--- config.mk ---
export PLATFORM = asap7
export DESIGN_NAME = cic3_decim_ctrl_flat
export DESIGN_NICKNAME = d
export VERILOG_FILES = /design/src/rtl/cic3_decim_ctrl_if.sv /design/src/rtl/cic3_decim_ctrl.sv /design/src/flat_wrapper.sv
export SDC_FILE = /design/constraint.sdc
export NUM_CORES = 1
export LEC_CHECK = 0
export BUFFER_PORTS_ARGS = -buffer_cell BUFx2_ASAP7_75t_R
export CAP_MARGIN = 20
export CORE_MARGIN = 1
export CORE_UTILIZATION = 30
export CORNER = BC
export DETAILED_ROUTE_END_ITERATION = 12
export PLACE_DENSITY_LB_ADDON = 0.08
export SYNTH_ARGS = -nofsm -noshare
export SYNTH_HDL_FRONTEND = slang
export SYNTH_SLANG_ARGS = --single-unit
--- constraint.sdc ---
# times in ps, capacitances in fF
create_clock -name clk -period 400 [get_ports clk]
set_input_delay 20 -clock clk [delete_from_list [all_inputs] [get_ports clk]]
set_output_delay 20 -clock clk [all_outputs]
set_load 1 [all_outputs]
--- src/rtl/cic3_decim_ctrl_if.sv ---
// Downstream sample handshake bundle for cic3_decim_ctrl.
// CIC3_DECIM_CTRL_TIMESTAMP_EN adds the sample_seq tag.
interface cic3_decim_ctrl_if #(
    parameter int NUMBITS = 25
);
    logic [NUMBITS-1:0] sample_data;
    logic               sample_valid;
    logic               sample_ready;
    logic               overrun;
    logic               overrun_clr;
`ifdef CIC3_DECIM_CTRL_TIMESTAMP_EN
    logic [15:0]        sample_seq;

    modport master (output sample_data, sample_valid, overrun, sample_seq,
                    input  sample_ready, overrun_clr);
    modport slave  (input  sample_data, sample_valid, overrun, sample_seq,
                    output sample_ready, overrun_clr);
`else
    modport master (output sample_data, sample_valid, overrun,
                    input  sample_ready, overrun_clr);
    modport slave  (input  sample_data, sample_valid, overrun,
                    output sample_ready, overrun_clr);
`endif
endinterface

--- src/rtl/cic3_decim_ctrl.sv ---
// Sequencing controller for a third-order CIC decimator: divider, settle discard,
// capture and valid/ready delivery. CIC3_DECIM_CTRL_TIMESTAMP_EN adds sample_seq.
module cic3_decim_ctrl #(
    parameter int DECIMATION_FACTOR = 256,
    parameter int CLOCK_WIDTH       = $clog2(DECIMATION_FACTOR),
    parameter int NUMBITS           = 3*CLOCK_WIDTH+1,
    parameter int SETTLE_SAMPLES    = 3,
    parameter int CAPTURE_DELAY     = 4
) (
    input  logic               clk,
    input  logic               reset_n,
    input  logic               enable,
    input  logic [NUMBITS-1:0] cic_out,
    output logic               divided_clk,
    output logic               busy,
    cic3_decim_ctrl_if.master  smp
);
    localparam int SW = (SETTLE_SAMPLES > 1) ? $clog2(SETTLE_SAMPLES + 1) : 1;

    typedef enum logic [1:0] {IDLE, SETTLE, RUN} state_t;

    state_t                 state, state_nxt;
    logic [CLOCK_WIDTH-1:0] div_cnt, div_nxt;
    logic [SW-1:0]          settle_cnt;
    logic [NUMBITS-1:0]     data_q;
    logic                   valid_q, ovr_q;
    logic                   active, run_go, cap_stb, settle_last;
    logic                   run_stb, load, drop, xfer;

    assign active      = (state != IDLE);
    assign run_go      = active && enable;
    assign cap_stb     = active && (div_cnt == CLOCK_WIDTH'(CAPTURE_DELAY));
    assign settle_last = (int'(settle_cnt) == SETTLE_SAMPLES - 1);
    assign run_stb     = run_go && (state == RUN) && cap_stb;
    assign xfer        = valid_q && smp.sample_ready;
    assign load        = run_stb && (!valid_q || smp.sample_ready);
    assign drop        = run_stb && valid_q && !smp.sample_ready;
    assign div_nxt     = run_go ? div_cnt + CLOCK_WIDTH'(1) : '0;

    always_comb begin
        state_nxt = state;
        case (state)
            IDLE:    if (enable) state_nxt = (SETTLE_SAMPLES == 0) ? RUN : SETTLE;
            SETTLE:  if (!enable) state_nxt = IDLE;
                     else if (cap_stb && settle_last) state_nxt = RUN;
            RUN:     if (!enable) state_nxt = IDLE;
            default: state_nxt = IDLE;
        endcase
    end

    always_ff @(posedge clk or negedge reset_n) begin
        if (!reset_n) begin
            state       <= IDLE;
            div_cnt     <= '0;
            divided_clk <= 1'b0;
            settle_cnt  <= '0;
        end else begin
            state       <= state_nxt;
            div_cnt     <= div_nxt;
            // Factor is a power of two, so "next >= D/2" is just the counter MSB.
            divided_clk <= div_nxt[CLOCK_WIDTH-1];
            if (state == IDLE)
                settle_cnt <= '0;
            else if (run_go && state == SETTLE && cap_stb)
                settle_cnt <= settle_cnt + SW'(1);
        end
    end

    always_ff @(posedge clk or negedge reset_n) begin
        if (!reset_n) begin
            data_q  <= '0;
            valid_q <= 1'b0;
            ovr_q   <= 1'b0;
        end else begin
            if (load)
                data_q <= cic_out;
            if (!enable)
                valid_q <= 1'b0;
            else if (load)
                valid_q <= 1'b1;
            else if (xfer)
                valid_q <= 1'b0;
            // A drop in the same cycle as a clear must stay visible.
            if (drop)
                ovr_q <= 1'b1;
            else if (smp.overrun_clr)
                ovr_q <= 1'b0;
        end
    end

`ifdef CIC3_DECIM_CTRL_TIMESTAMP_EN
    logic [15:0] seq_cnt, seq_q;

    // Counts every RUN strobe, dropped ones included, so gaps show in the tag.
    always_ff @(posedge clk or negedge reset_n) begin
        if (!reset_n) begin
            seq_cnt <= '0;
            seq_q   <= '0;
        end else begin
            if (state == IDLE)
                seq_cnt <= '0;
            else if (run_stb)
                seq_cnt <= seq_cnt + 16'd1;
            if (load)
                seq_q <= seq_cnt;
        end
    end

    assign smp.sample_seq = seq_q;
`endif

    assign busy             = active;
    assign smp.sample_data  = data_q;
    assign smp.sample_valid = valid_q;
    assign smp.overrun      = ovr_q;
endmodule

--- src/flat_wrapper.sv ---
// flat-port wrapper written by rule: the top's interface ports become plain ports
module cic3_decim_ctrl_flat 
#(
    parameter int DECIMATION_FACTOR = 256,
    parameter int CLOCK_WIDTH       = $clog2(DECIMATION_FACTOR),
    parameter int NUMBITS           = 3*CLOCK_WIDTH+1,
    parameter int SETTLE_SAMPLES    = 3,
    parameter int CAPTURE_DELAY     = 4
)
  (clk, reset_n, enable, cic_out, divided_clk, busy, smp_sample_data, smp_sample_valid, smp_overrun, smp_sample_ready, smp_overrun_clr);
  cic3_decim_ctrl_if #(.NUMBITS(NUMBITS)) smp_i ();
  input  logic clk;
  input  logic reset_n;
  input  logic enable;
  input  logic [NUMBITS-1:0] cic_out;
  output logic divided_clk;
  output logic busy;
  output wire logic [$bits(smp_i.sample_data)-1:0] smp_sample_data;
  output wire logic [$bits(smp_i.sample_valid)-1:0] smp_sample_valid;
  output wire logic [$bits(smp_i.overrun)-1:0] smp_overrun;
  input wire logic [$bits(smp_i.sample_ready)-1:0] smp_sample_ready;
  input wire logic [$bits(smp_i.overrun_clr)-1:0] smp_overrun_clr;
  assign smp_sample_data = smp_i.sample_data;
  assign smp_sample_valid = smp_i.sample_valid;
  assign smp_overrun = smp_i.overrun;
  assign smp_i.sample_ready = smp_sample_ready;
  assign smp_i.overrun_clr = smp_overrun_clr;
  cic3_decim_ctrl #(.DECIMATION_FACTOR(DECIMATION_FACTOR), .CLOCK_WIDTH(CLOCK_WIDTH), .NUMBITS(NUMBITS), .SETTLE_SAMPLES(SETTLE_SAMPLES), .CAPTURE_DELAY(CAPTURE_DELAY)) u_core (.clk(clk), .reset_n(reset_n), .enable(enable), .cic_out(cic_out), .divided_clk(divided_clk), .busy(busy), .smp(smp_i));
endmodule
* Yosys cells after proc, flatten, opt, wreduce, memory -nomap -nowiden *
Cells that the tools add are included.

storage, ports and cells
  register bits after elaboration = 40
  word-level logic and storage cells = 49

cells by class
  add/sub/neg operators = 2
  eq/ne operators = 8
  muxes and demuxes = 13
  reduce and logical (&&, ||, !) cells = 19

operators by type and width
  kind                                                                      count
  2-bit two-way mux                                                         6
  1-bit logical AND                                                         11
  8-bit by 1-bit adder with 8-bit output (second input constant)            1
  8-bit by 3-bit == test with 1-bit output (second input constant)          1
  8-bit two-way mux                                                         1
  2-bit one-hot mux with 3 select lines                                     1
  2-bit nonzero test                                                        3
  1-bit two-way mux                                                         5
  2-bit == test (second input constant)                                     2
  2-bit inequality test (second input constant)                             2
  3-bit by 1-bit inequality test with 1-bit output (second input constant)  1
  3-bit by 2-bit inequality test with 1-bit output (second input constant)  1
  3-bit AND reduction                                                       1
  2-bit by 1-bit adder with 2-bit output (second input constant)            1
  2-bit by 1-bit == test with 1-bit output (second input constant)          1
  1-bit zero test                                                           2
  2-bit zero test                                                           1
  1-bit logical OR                                                          1

* Logic depth before layout (Yosys ltp) *
Gate-level depths: netlist of run 1.

  depth in word-level cells = 7
  gate-level depth with buffers = 6
  gate-level depth less buffers = 5

* Worst setup path after synthesis of run 1 *
Ideal clock, no wire load.

  path type = register to register
  start = reg u_core.state[0]
  end = reg u_core.data_q[0], in the netlist u_core.smp.sample_data[0]
  setup time = 14.6 ps
  arrival = 193.3 ps
  required time = 385.4 ps
  setup slack = 192.1 ps
  stages on the path, launching flop included = 7
  clock period less this slack = 207.9 ps
  path through = DFFASRHQNx1 > NAND2x2 > AND5x2 > AND4x2 > BUFx6f > AND2x2 > AO21x2

between the ends
  cells in the longest elaborated chain, start to end = 5
  elaborated cells between the ends (all ways) = 7
  those cells by class = eq/ne: 1; reduce/logical: 6

ends and longest elaborated chain
  what                      RTL line               text
  start: declaration        cic3_decim_ctrl.sv:22  state_t state, state_nxt;
  start signal: assignment  cic3_decim_ctrl.sv:58  state <= state_nxt;
  2-bit nonzero test *      cic3_decim_ctrl.sv:30  assign active = (state != IDLE);
  via busy                  flat_wrapper.sv:17     output logic busy;
  1-bit logical AND         cic3_decim_ctrl.sv:31  assign run_go = active && enable;
  1-bit logical AND         cic3_decim_ctrl.sv:34  assign run_stb = run_go && (state == RUN) && cap_stb;
  1-bit logical AND *       cic3_decim_ctrl.sv:34
  1-bit logical AND *       cic3_decim_ctrl.sv:36  assign load = run_stb && (!valid_q || smp.sample_ready);
  end signal: assignment    cic3_decim_ctrl.sv:76  data_q <= cic_out;
  end: declaration          cic3_decim_ctrl.sv:25  logic [NUMBITS-1:0] data_q;

The timed path passes the listed nets; every way through them passes the cells marked *.
A chain may end at the register's enable or synchronous reset.

* Worst setup path in the final report of run 1 *
  start = reg u_core.state[0]
  end = reg u_core.data_q[21], in the netlist u_core.smp.sample_data[21]

between the ends
  cells in the longest elaborated chain, start to end = 5
  elaborated cells between the ends (all ways) = 7
  those cells by class = eq/ne: 1; reduce/logical: 6

ends and longest elaborated chain
  what                 RTL line
  2-bit nonzero test   cic3_decim_ctrl.sv:30
  1-bit logical AND    cic3_decim_ctrl.sv:31
  1-bit logical AND    cic3_decim_ctrl.sv:34
  1-bit logical AND *  cic3_decim_ctrl.sv:34
  1-bit logical AND *  cic3_decim_ctrl.sv:36

Mark *: on every way between the ends. The rest lies on a longest branch, timed or not.

==> metrics.yaml, run 1 <==
finClkSkew_ps: 3.353
syn_area_sq_um: 26.35
cts_setup_buffers: 0
tightest_slew_ps: 128.1
grtUsageTotal_pct: 5.178
critical_path_class: "flop to flop"
tritoncts: "done"
grt_max_degree: 40
synth_seq_cells: 39
cts_buffers: 5
cts_num_sinks: 39
initial_utilization_pct: 30.72
routed_wl_um: 525
drtIter0Drc: 20
globalRoute.totalOverflow: 0
leakagePower_nw: 17.79
hold_path.class: "input pin to async pin"
synthFlopType: "DFFASRHQNx1"
area_growth_pct: 35.86
setup_viol: 0
final_common_cell: "BUFx2"
path_cells: "NAND2x2, AND5x2, AND4x2, INVx4, AO21x2"
ir_worst_vdd_v: 0.001258
maxCapViolCount: 0
final_cell_mix: "82 x BUFx2, 39 x DFFASRHQNx1, 39 x TIEHIx1"
rows: 34
p_per_area_nw_per_um2: 5398
fin_area_sq_um: 35.79
hpwl_um: 379.7
drtPass1Iterations: 2
fin_nets: 322
relSlewSlack_pct: 59.98
worstSetupEndpointType: "flop"
async_flop_share_pct: 100.0
post_cts_resized: 0
cts_root_buffer: "BUFx2"
synth_top_area_share_pct: 56.12
drv_slew: 0
place.gp.congestion: 0.5088
startpoint_type: "flop"
report.final.hold_viol_count: 7
viasPerCell: 5.238
postRouteAntennaNets: 0
fin_setup_tns_ps: 0
path_clk_slew_ps: 29
critPathArrivalTime_ps: 282
switchingPower_w: 0.00006535
die_w_um: 11.37
grt_pass1_wl_um: 823
outcome: "finished, violations left"
wl_per_cell_um: 1.454
dpl-instance-area_sq_um: 33.64
synth.area.top_cells: "DFFASRHQNx1 56%, AND2x2 9.6%, AO21x2 7.4%"
boundaryPins: 59
finalPower_w: 0.0001932
yosysSeqAreaShare_pct: 56.12
cpMaxStageDelayCell: "DFFASRHQNx1"
diodes: 0
io_buffers: 58
core_sq_um: 85.76
clkPwrFrac_pct: 47.0
seqPwrFrac_pct: 42.2
switching_share_pct: 33.82
post-route-min-period_ps: 243.8
drc: 0
clk_latency_ps: 40
die_height_um: 11.37
yosys_warnings: 1
fp.dieArea_sq_um: 129.3
violations: "hold timing"
cts_buffer_depth: 2
cp_max_fo: 27
yosysTopAreaCell: "DFFASRHQNx1"
grt_pass1_vias: 1782
max_stage_delay_ps: 64
postSynthAreaPerCell_sq_um: 0.1514
dr_total_vias: 1891
clock.fmax_ghz: 4.102
ys_types: 27
pwr-share-comb_pct: 10.8
p_int_w: 0.0001279
hold_slack_ps: -4.330
finalCritPeriodShare_pct: 60.94
synthesis.instances: 174
postCtsHoldBufs: 7
rsz0062_at_grt: "no"
drive_gt1_share_pct: 49.15
worstPathRequired_ps: 438
htree_levels: 2
[logic make-up (layout without fill, tap and decap cells)]
logic type / after synthesis / in the layout / share of synthesized area [%]
AOI/OAI and AO/OA: 31 / 31 / 12.29
and+or+nand+nor: 60 / 60 / 21.69
other: 1 / 39 / 0.1660
buffers and inverters: 41 / 122 / 8.522
xor gates and xnor gates: 2 / 2 / 1.217
DFF: 39 / 39 / 56.12
[routing by layer]
layer,part of all wire (%),up-vias,routed length [um],global-route usage [%]
M1,-,742,-,-
M2,40,1008,208,11.25
M3,45,99,234,9.799
M4,9.1,42,48,2.140
M5,6.3,0,33,2.351
M6,0,0,0,0
M7,0,-,0,0
[flip-flops by register name, summed over array words and instances, names as in the netlist]
name / count
u_core.smp.sample_data: 25
u_core.div_cnt: 8
u_core.settle_cnt: 2
u_core.state: 2
u_core.smp.overrun: 1
u_core.smp.sample_valid: 1
[area by class of cell]
class	count	area [sq um]
repair buffers	77	5.613
clock buffers	6	0.5978
multi-input cells	93	9.273
fillers	485	49.97
inverters	37	1.662
flip-flops and latches	39	14.78
well taps	68	1.983
clock inverters	2	0.1750
tie cells	39	1.706
[worst paths after layout]
path,start,cells past startpoint,endpoint,slack (ps)
max,u_core.state[0],5,u_core.smp.sample_data[21],156
max reg2reg,u_core.state[0],5,u_core.smp.sample_data[21],156
max in group asynchronous,reset_n,1,u_core.state[0],373
min reg2reg,u_core.smp.sample_data[12],2,u_core.smp.sample_data[12],48
min,reset_n,1,u_core.smp.sample_data[18],-4
min in group clk,cic_out[13],3,u_core.smp.sample_data[13],2
[power by group through the flow]
| stage | logic [W] | clock network, W | registers [W] |
|---|---|---|---|
| finish | 0.0000208 | 0.0000908 | 0.0000816 |
| global route | 0.0000223 | 0.0000971 | 0.0000817 |
| CTS | 0.0000184 | 0.0000930 | 0.0000816 |
| detailed placement | 0.0000169 | 0 | 0.0000844 |
| global placement | 0.0000171 | 0 | 0.0000844 |
| floorplan | 0.00000664 | 0 | 0.0000843 |
[cell usage after synthesis, drive strengths merged (2+ instances only)]
library cell,count
OR2,4
DFFASRHQN,39
BUF,4
NOR2,2
NAND2,6
OR3,2
AND4,4
OR4,2
AND3,8
AO21,26
AND5,2
INV,37
AND2,29
[worst max-delay path: cells and delay by family (launching register included)]
kind | cells | cell delay, ps
compound gates | 1 | 26
buf+inv | 1 | 31
flops | 1 | 64
simple gates | 3 | 109
[through the flow]
stage | hold slack (ps) | util (%) | setup slack [ps] | std cells
finish | -4.330 | 41.74 | 156.2 | 361
CTS | 0.05006 | 40.72 | 157.1 | 349
detailed placement | 36.82 | 39.22 | 159.1 | 334
floorplan | 3.097 | - | 192.1 | 212
global route | 0.1102 | 41.74 | 144.8 | 361
global placement | 36.60 | 39.22 | 162.8 | 334
Power figures use the tool's default switching activity.
==> run 2: changes to the inputs <==
==> constraint.sdc (replaced) <==
# times in ps, capacitances in fF
create_clock -name clk -period 220 [get_ports clk]
set_input_delay 11 -clock clk [delete_from_list [all_inputs] [get_ports clk]]
set_output_delay 11 -clock clk [all_outputs]
set_load 1 [all_outputs]
==> metrics.yaml, run 2 (synthesis gave the netlist of run 1 again) <==
dr_total_vias: 1985
area_growth_pct: 40.95
final_cell_mix: "96 x BUFx2, 39 x DFFASRHQNx1, 39 x TIEHIx1"
core_sq_um: 85.76
cts_num_sinks: 39
fin_area_sq_um: 37.14
grt_pass1_vias: 1942
grtUsageTotal_pct: 5.066
fp.dieArea_sq_um: 129.3
critPathArrivalTime_ps: 248
m3WireLength_um: 241
grt_pass1_wl_um: 827
maxCapViolCount: 0
finalCritPeriodShare_pct: 96.83
routed_wl_um: 518
die_height_um: 11.37
io_buffers: 58
fin_nets: 339
drv_slew: 0
clk_latency_ps: 39
hold_path.class: "input pin to flop"
rows: 34
finalPower_w: 0.0003585
critical_path_class: "flop to flop"
post-route-min-period_ps: 213.0
finalNonFillerCells: 377
globalRoute.totalOverflow: 0
place.gp.congestion: 0.5095
drc: 0
largest_reg_flops: 25
drtPass1Iterations: 2
drtIter0Drc: 33
p_per_area_nw_per_um2: 9653
drive_gt1_share_pct: 51.78
wl_m4_um: 43
startpoint_type: "flop"
worstPathRequired_ps: 255
ir_worst_vdd_v: 0.004338
hpwl_um: 380.1
wl_per_cell_um: 1.374
cp_max_fo: 25
grt_max_degree: 40
reg2reg_to: "u_core.smp.sample_data[16]"
reg2reg_depth: 6
viasPerCell: 5.265
rrSetupSlack_ps: 7
cpMaxStageDelayCell: "DFFASRHQNx1"
hold_start: "enable"
diodes: 0
max_stage_delay_ps: 60
tightest_slew_ps: 124.9
setup_viol: 0
postRouteAntennaNets: 0
leakagePower_nw: 18.82
cts_root_buffer: "BUFx2"
fin_setup_tns_ps: 0
top_layer_used: "M5"
clock.fmax_ghz: 4.694
finClkSkew_ps: 3.940
dpl-instance-area_sq_um: 33.96
cts_buffers: 5
initial_utilization_pct: 30.72
rsz0062_at_grt: "no"
die_w_um: 11.37
outcome: "finished, final reports clean"
critPathLaunch: "u_core.state[1]"
path_cells: "NAND2x2, AND5x2, AND4x2, BUFx6f, INVx4, AO21x2"
cts_buffer_depth: 2
dp.cells: 337
relSlewSlack_pct: 60.98
worstSetupEndpointType: "flop"
fillers: 458
crit_end: "u_core.smp.sample_data[16]"
tritoncts: "done"
htree_levels: 2
cts_setup_buffers: 0
fin_util_pct: 43.30
m2_length_um: 200
boundaryPins: 59
path_clk_slew_ps: 26
worstReg2RegStart: "u_core.state[1]"
final_common_cell: "BUFx2"
report.final.hold_viol_count: 0
-- run 2: cell count changes in the layout (fill, tap and decap cells not counted) --
cell / delta
BUFx6f: +1
BUFx2: +14
BUFx8: +1
INVx3: -1
INVx5: -1
BUFx3: +2
-- run 2: per-stage QoR --
step	hold WS (ps)	setup WS (ps)
2_1_floorplan	-5.904	12.06
4_1_cts	1.240	7.527
3_5_place_dp	27.97	12.11
6_report	2.359	6.964
3_3_place_gp	27.77	14.13
5_1_grt	1.112	1.383
-- run 2: area by class of cell --
| class | instances | area (sq um) | share of cell area (%) |
|---|---|---|---|
| clock buffers | 7 | 0.7727 | 2.081 |
| inverters | 37 | 1.662 | 4.476 |
| multi-input cells | 93 | 9.273 | 24.97 |
| flip-flops and latches | 39 | 14.78 | 39.81 |
| well taps | 68 | 1.983 | 5.340 |
| tie cells | 39 | 1.706 | 4.594 |
| repair buffers | 94 | 6.955 | 18.73 |
-- run 2: worst min path at each step --
stage / endpoint / slack [ps] / cells after the start
floorplan: u_core.div_cnt[0] / -6 / 0
global placement: u_core.smp.sample_data[8] / 28 / 2
detailed placement: u_core.smp.sample_data[8] / 28 / 2
CTS: u_core.smp.sample_valid / 1 / 3
global route: u_core.smp.sample_valid / 1 / 3
finish: u_core.smp.sample_valid / 2 / 3
-- run 2: repair_timing --
action | 4_1_cts | 5_1_grt
endpoints found under the hold margin | 69 | 0
gates resized for setup | 0 | 0
hold buffers | 33 | 0
-- run 2: worst max-delay path, delay by kind of cell (launching register included) --
family | cells | cell delay (ps)
flip-flops | 1 | 60
AND/OR/NAND/NOR | 3 | 83
AO/OA/AOI/OAI | 1 | 23
buffers and inverters | 2 | 39
-- run 2: metal layers --
metal  GRT usage (%)  vias to the layer above
M7                 0                        -
M6                 0                        0
M5             2.053                        0
M4             2.044                       42
M3             10.19                      102
M2             10.54                     1066
M1                 -                      775
-- run 2: where the power goes --
part	leakage, nW	total (W)	switching (W)	internal, W
registers	3.90	0.000148	0.00000164	0.000146
logic	14.3	0.0000439	0.0000217	0.0000221
clock network	0.598	0.000167	0.0000849	0.0000818
==> run 3: changes to the inputs <==
--- a/config.mk
+++ b/config.mk
@@ -7,11 +7,14 @@
 export LEC_CHECK = 0
 export BUFFER_PORTS_ARGS = -buffer_cell BUFx2_ASAP7_75t_R
 export CAP_MARGIN = 20
+export CORE_ASPECT_RATIO = 1.25
 export CORE_MARGIN = 1
 export CORE_UTILIZATION = 30
 export CORNER = BC
 export DETAILED_ROUTE_END_ITERATION = 12
+export HOLD_SLACK_MARGIN = 2.0
 export PLACE_DENSITY_LB_ADDON = 0.08
+export SKIP_CTS_REPAIR_TIMING = 1
 export SYNTH_ARGS = -nofsm -noshare
 export SYNTH_HDL_FRONTEND = slang
 export SYNTH_SLANG_ARGS = --single-unit
==> metrics.yaml, run 3 (synthesis gave the netlist of run 1 again) <==
outcome: "finished, final reports clean"
diodes: 0
min_to: "u_core.smp.sample_data[3]"
cts_buffer_depth: 2
worstReg2RegStart: "u_core.state[1]"
clock.fmax_ghz: 4.790
drtIter0Drc: 53
tritoncts: "done"
hpwl_um: 378.2
hold_start: "cic_out[3]"
viasPerCell: 5.077
worstPathBufferInverterCount: 2
cts_buffers: 5
htree_levels: 2
boundaryPins: 59
setup_viol: 0
fin_nets: 342
cp_max_fo: 27
reg2reg_depth: 6
final_cell_mix: "100 x BUFx2, 39 x DFFASRHQNx1, 39 x TIEHIx1"
cts_root_buffer: "BUFx2"
post-route-min-period_ps: 208.8
drtPass1Iterations: 2
finClkSkew_ps: 5.556
hold_path.class: "input pin to flop"
die_height_um: 12.48
path_clk_slew_ps: 30
ir_worst_vdd_v: 0.002853
grt_pass1_wl_um: 849
startpoint_type: "flop"
clk_latency_ps: 40
report.final.hold_viol_count: 0
fin_area_sq_um: 37.40
largest_reg_flops: 25
max_stage_delay_ps: 59
relSlewSlack_pct: 59.39
hold_slack_ps: 4.952
fin_setup_tns_ps: 0
place.gp.congestion: 0.5130
path_cells: "NAND2x2, AND5x2, AND4x2, BUFx6f, INVx4, AO21x2"
grt_max_degree: 40
reg2reg_to: "u_core.smp.sample_data[0]"
fillers: 470
crit_family: "simple AND/OR/NAND/NOR gates"
hold_depth: 4
dpl-instance-area_sq_um: 34.19
drive_gt1_share_pct: 52.40
rows: 38
maxCapViolCount: 0
grt_pass1_vias: 1817
critPathArrivalTime_ps: 245
fin_util_pct: 43.83
die_w_um: 10.38
grtUsageTotal_pct: 5.203
critical_path_class: "flop to flop"
io_buffers: 58
routed_wl_um: 544
finalCritPeriodShare_pct: 94.90
tightest_slew_ps: 130.0
rsz0062_at_grt: "no"
rrSetupSlack_ps: 11
cts_num_sinks: 39
dr_total_vias: 1975
fp.dieArea_sq_um: 129.5
leakagePower_nw: 18.67
initial_utilization_pct: 30.88
core_sq_um: 85.32
globalRoute.totalOverflow: 0
postRouteAntennaNets: 0
worstSetupEndpointType: "flop"
worstPathRequired_ps: 257
wl_per_cell_um: 1.398
drv_slew: 0
p_per_area_nw_per_um2: 8761
area_growth_pct: 41.95
drc: 0
cpMaxStageDelayCell: "DFFASRHQNx1"
final_common_cell: "BUFx2"
run 3: cell types whose count changed in the layout (fill, tap and decap cells not counted), sizes merged:
cell  before  now
INV       37   39
BUF      101  103
run 3: layout make-up:
type	count	area, sq um	share of cell area (%)
clock buffers	6	0.4374	1.170
clock inverters	2	0.1458	0.3899
inverters	37	1.662	4.444
multi-input cells	93	9.273	24.80
flip-flops and latches	39	14.78	39.53
well taps	76	2.216	5.926
tie cells	39	1.706	4.561
repair buffers	97	7.173	19.18
run 3: tightest hold or removal path, delay by kind of cell:
kind / cells / cell delay [ps]
buffers and inverters: 2 / 22
AO/OA/AOI/OAI: 1 / 13
AND/OR/NAND/NOR: 1 / 13
run 3: power breakdown:
group / switching (W) / total (W) / leakage, nW / internal, W
Clock: 0.0000923 / 0.000134 / 0.359 / 0.0000417
Combinational: 0.0000223 / 0.0000458 / 14.4 / 0.0000235
Sequential: 0.00000163 / 0.000148 / 3.90 / 0.000146
run 3: per-layer routing:
metal / wire length [um] / vias up / GRT usage (%) / part of all wire (%)
M7: 0 / - / 0 / 0
M6: 0 / 0 / 0 / 0
M5: 36 / 0 / 2.505 / 6.6
M4: 36 / 37 / 1.853 / 6.6
M3: 247 / 93 / 9.796 / 45
M2: 224 / 1063 / 11.53 / 41
M1: - / 782 / - / -
run 3: worst max-delay path by stage:
stage	slack, ps	startpoint	depth (start not counted)	end
2_1_floorplan	12	u_core.state[0]	6	u_core.smp.sample_data[0]
3_3_place_gp	16	u_core.state[1]	6	u_core.smp.sample_data[13]
3_5_place_dp	14	u_core.state[1]	6	u_core.smp.sample_data[23]
4_1_cts	11	u_core.state[1]	6	u_core.smp.sample_data[0]
5_1_grt	4	u_core.state[1]	6	u_core.smp.sample_data[0]
6_report	11	u_core.state[1]	6	u_core.smp.sample_data[0]
run 3: per-stage QoR:
step	cells	setup slack, ps	total power [W]
after global placement	345	15.74	0.0001857
after detailed placement	345	13.80	0.0001853
after CTS	353	10.80	0.0003198
final	389	11.21	0.0003277
after floorplan	212	12.06	0.0001653
after global routing	389	4.484	0.0003427
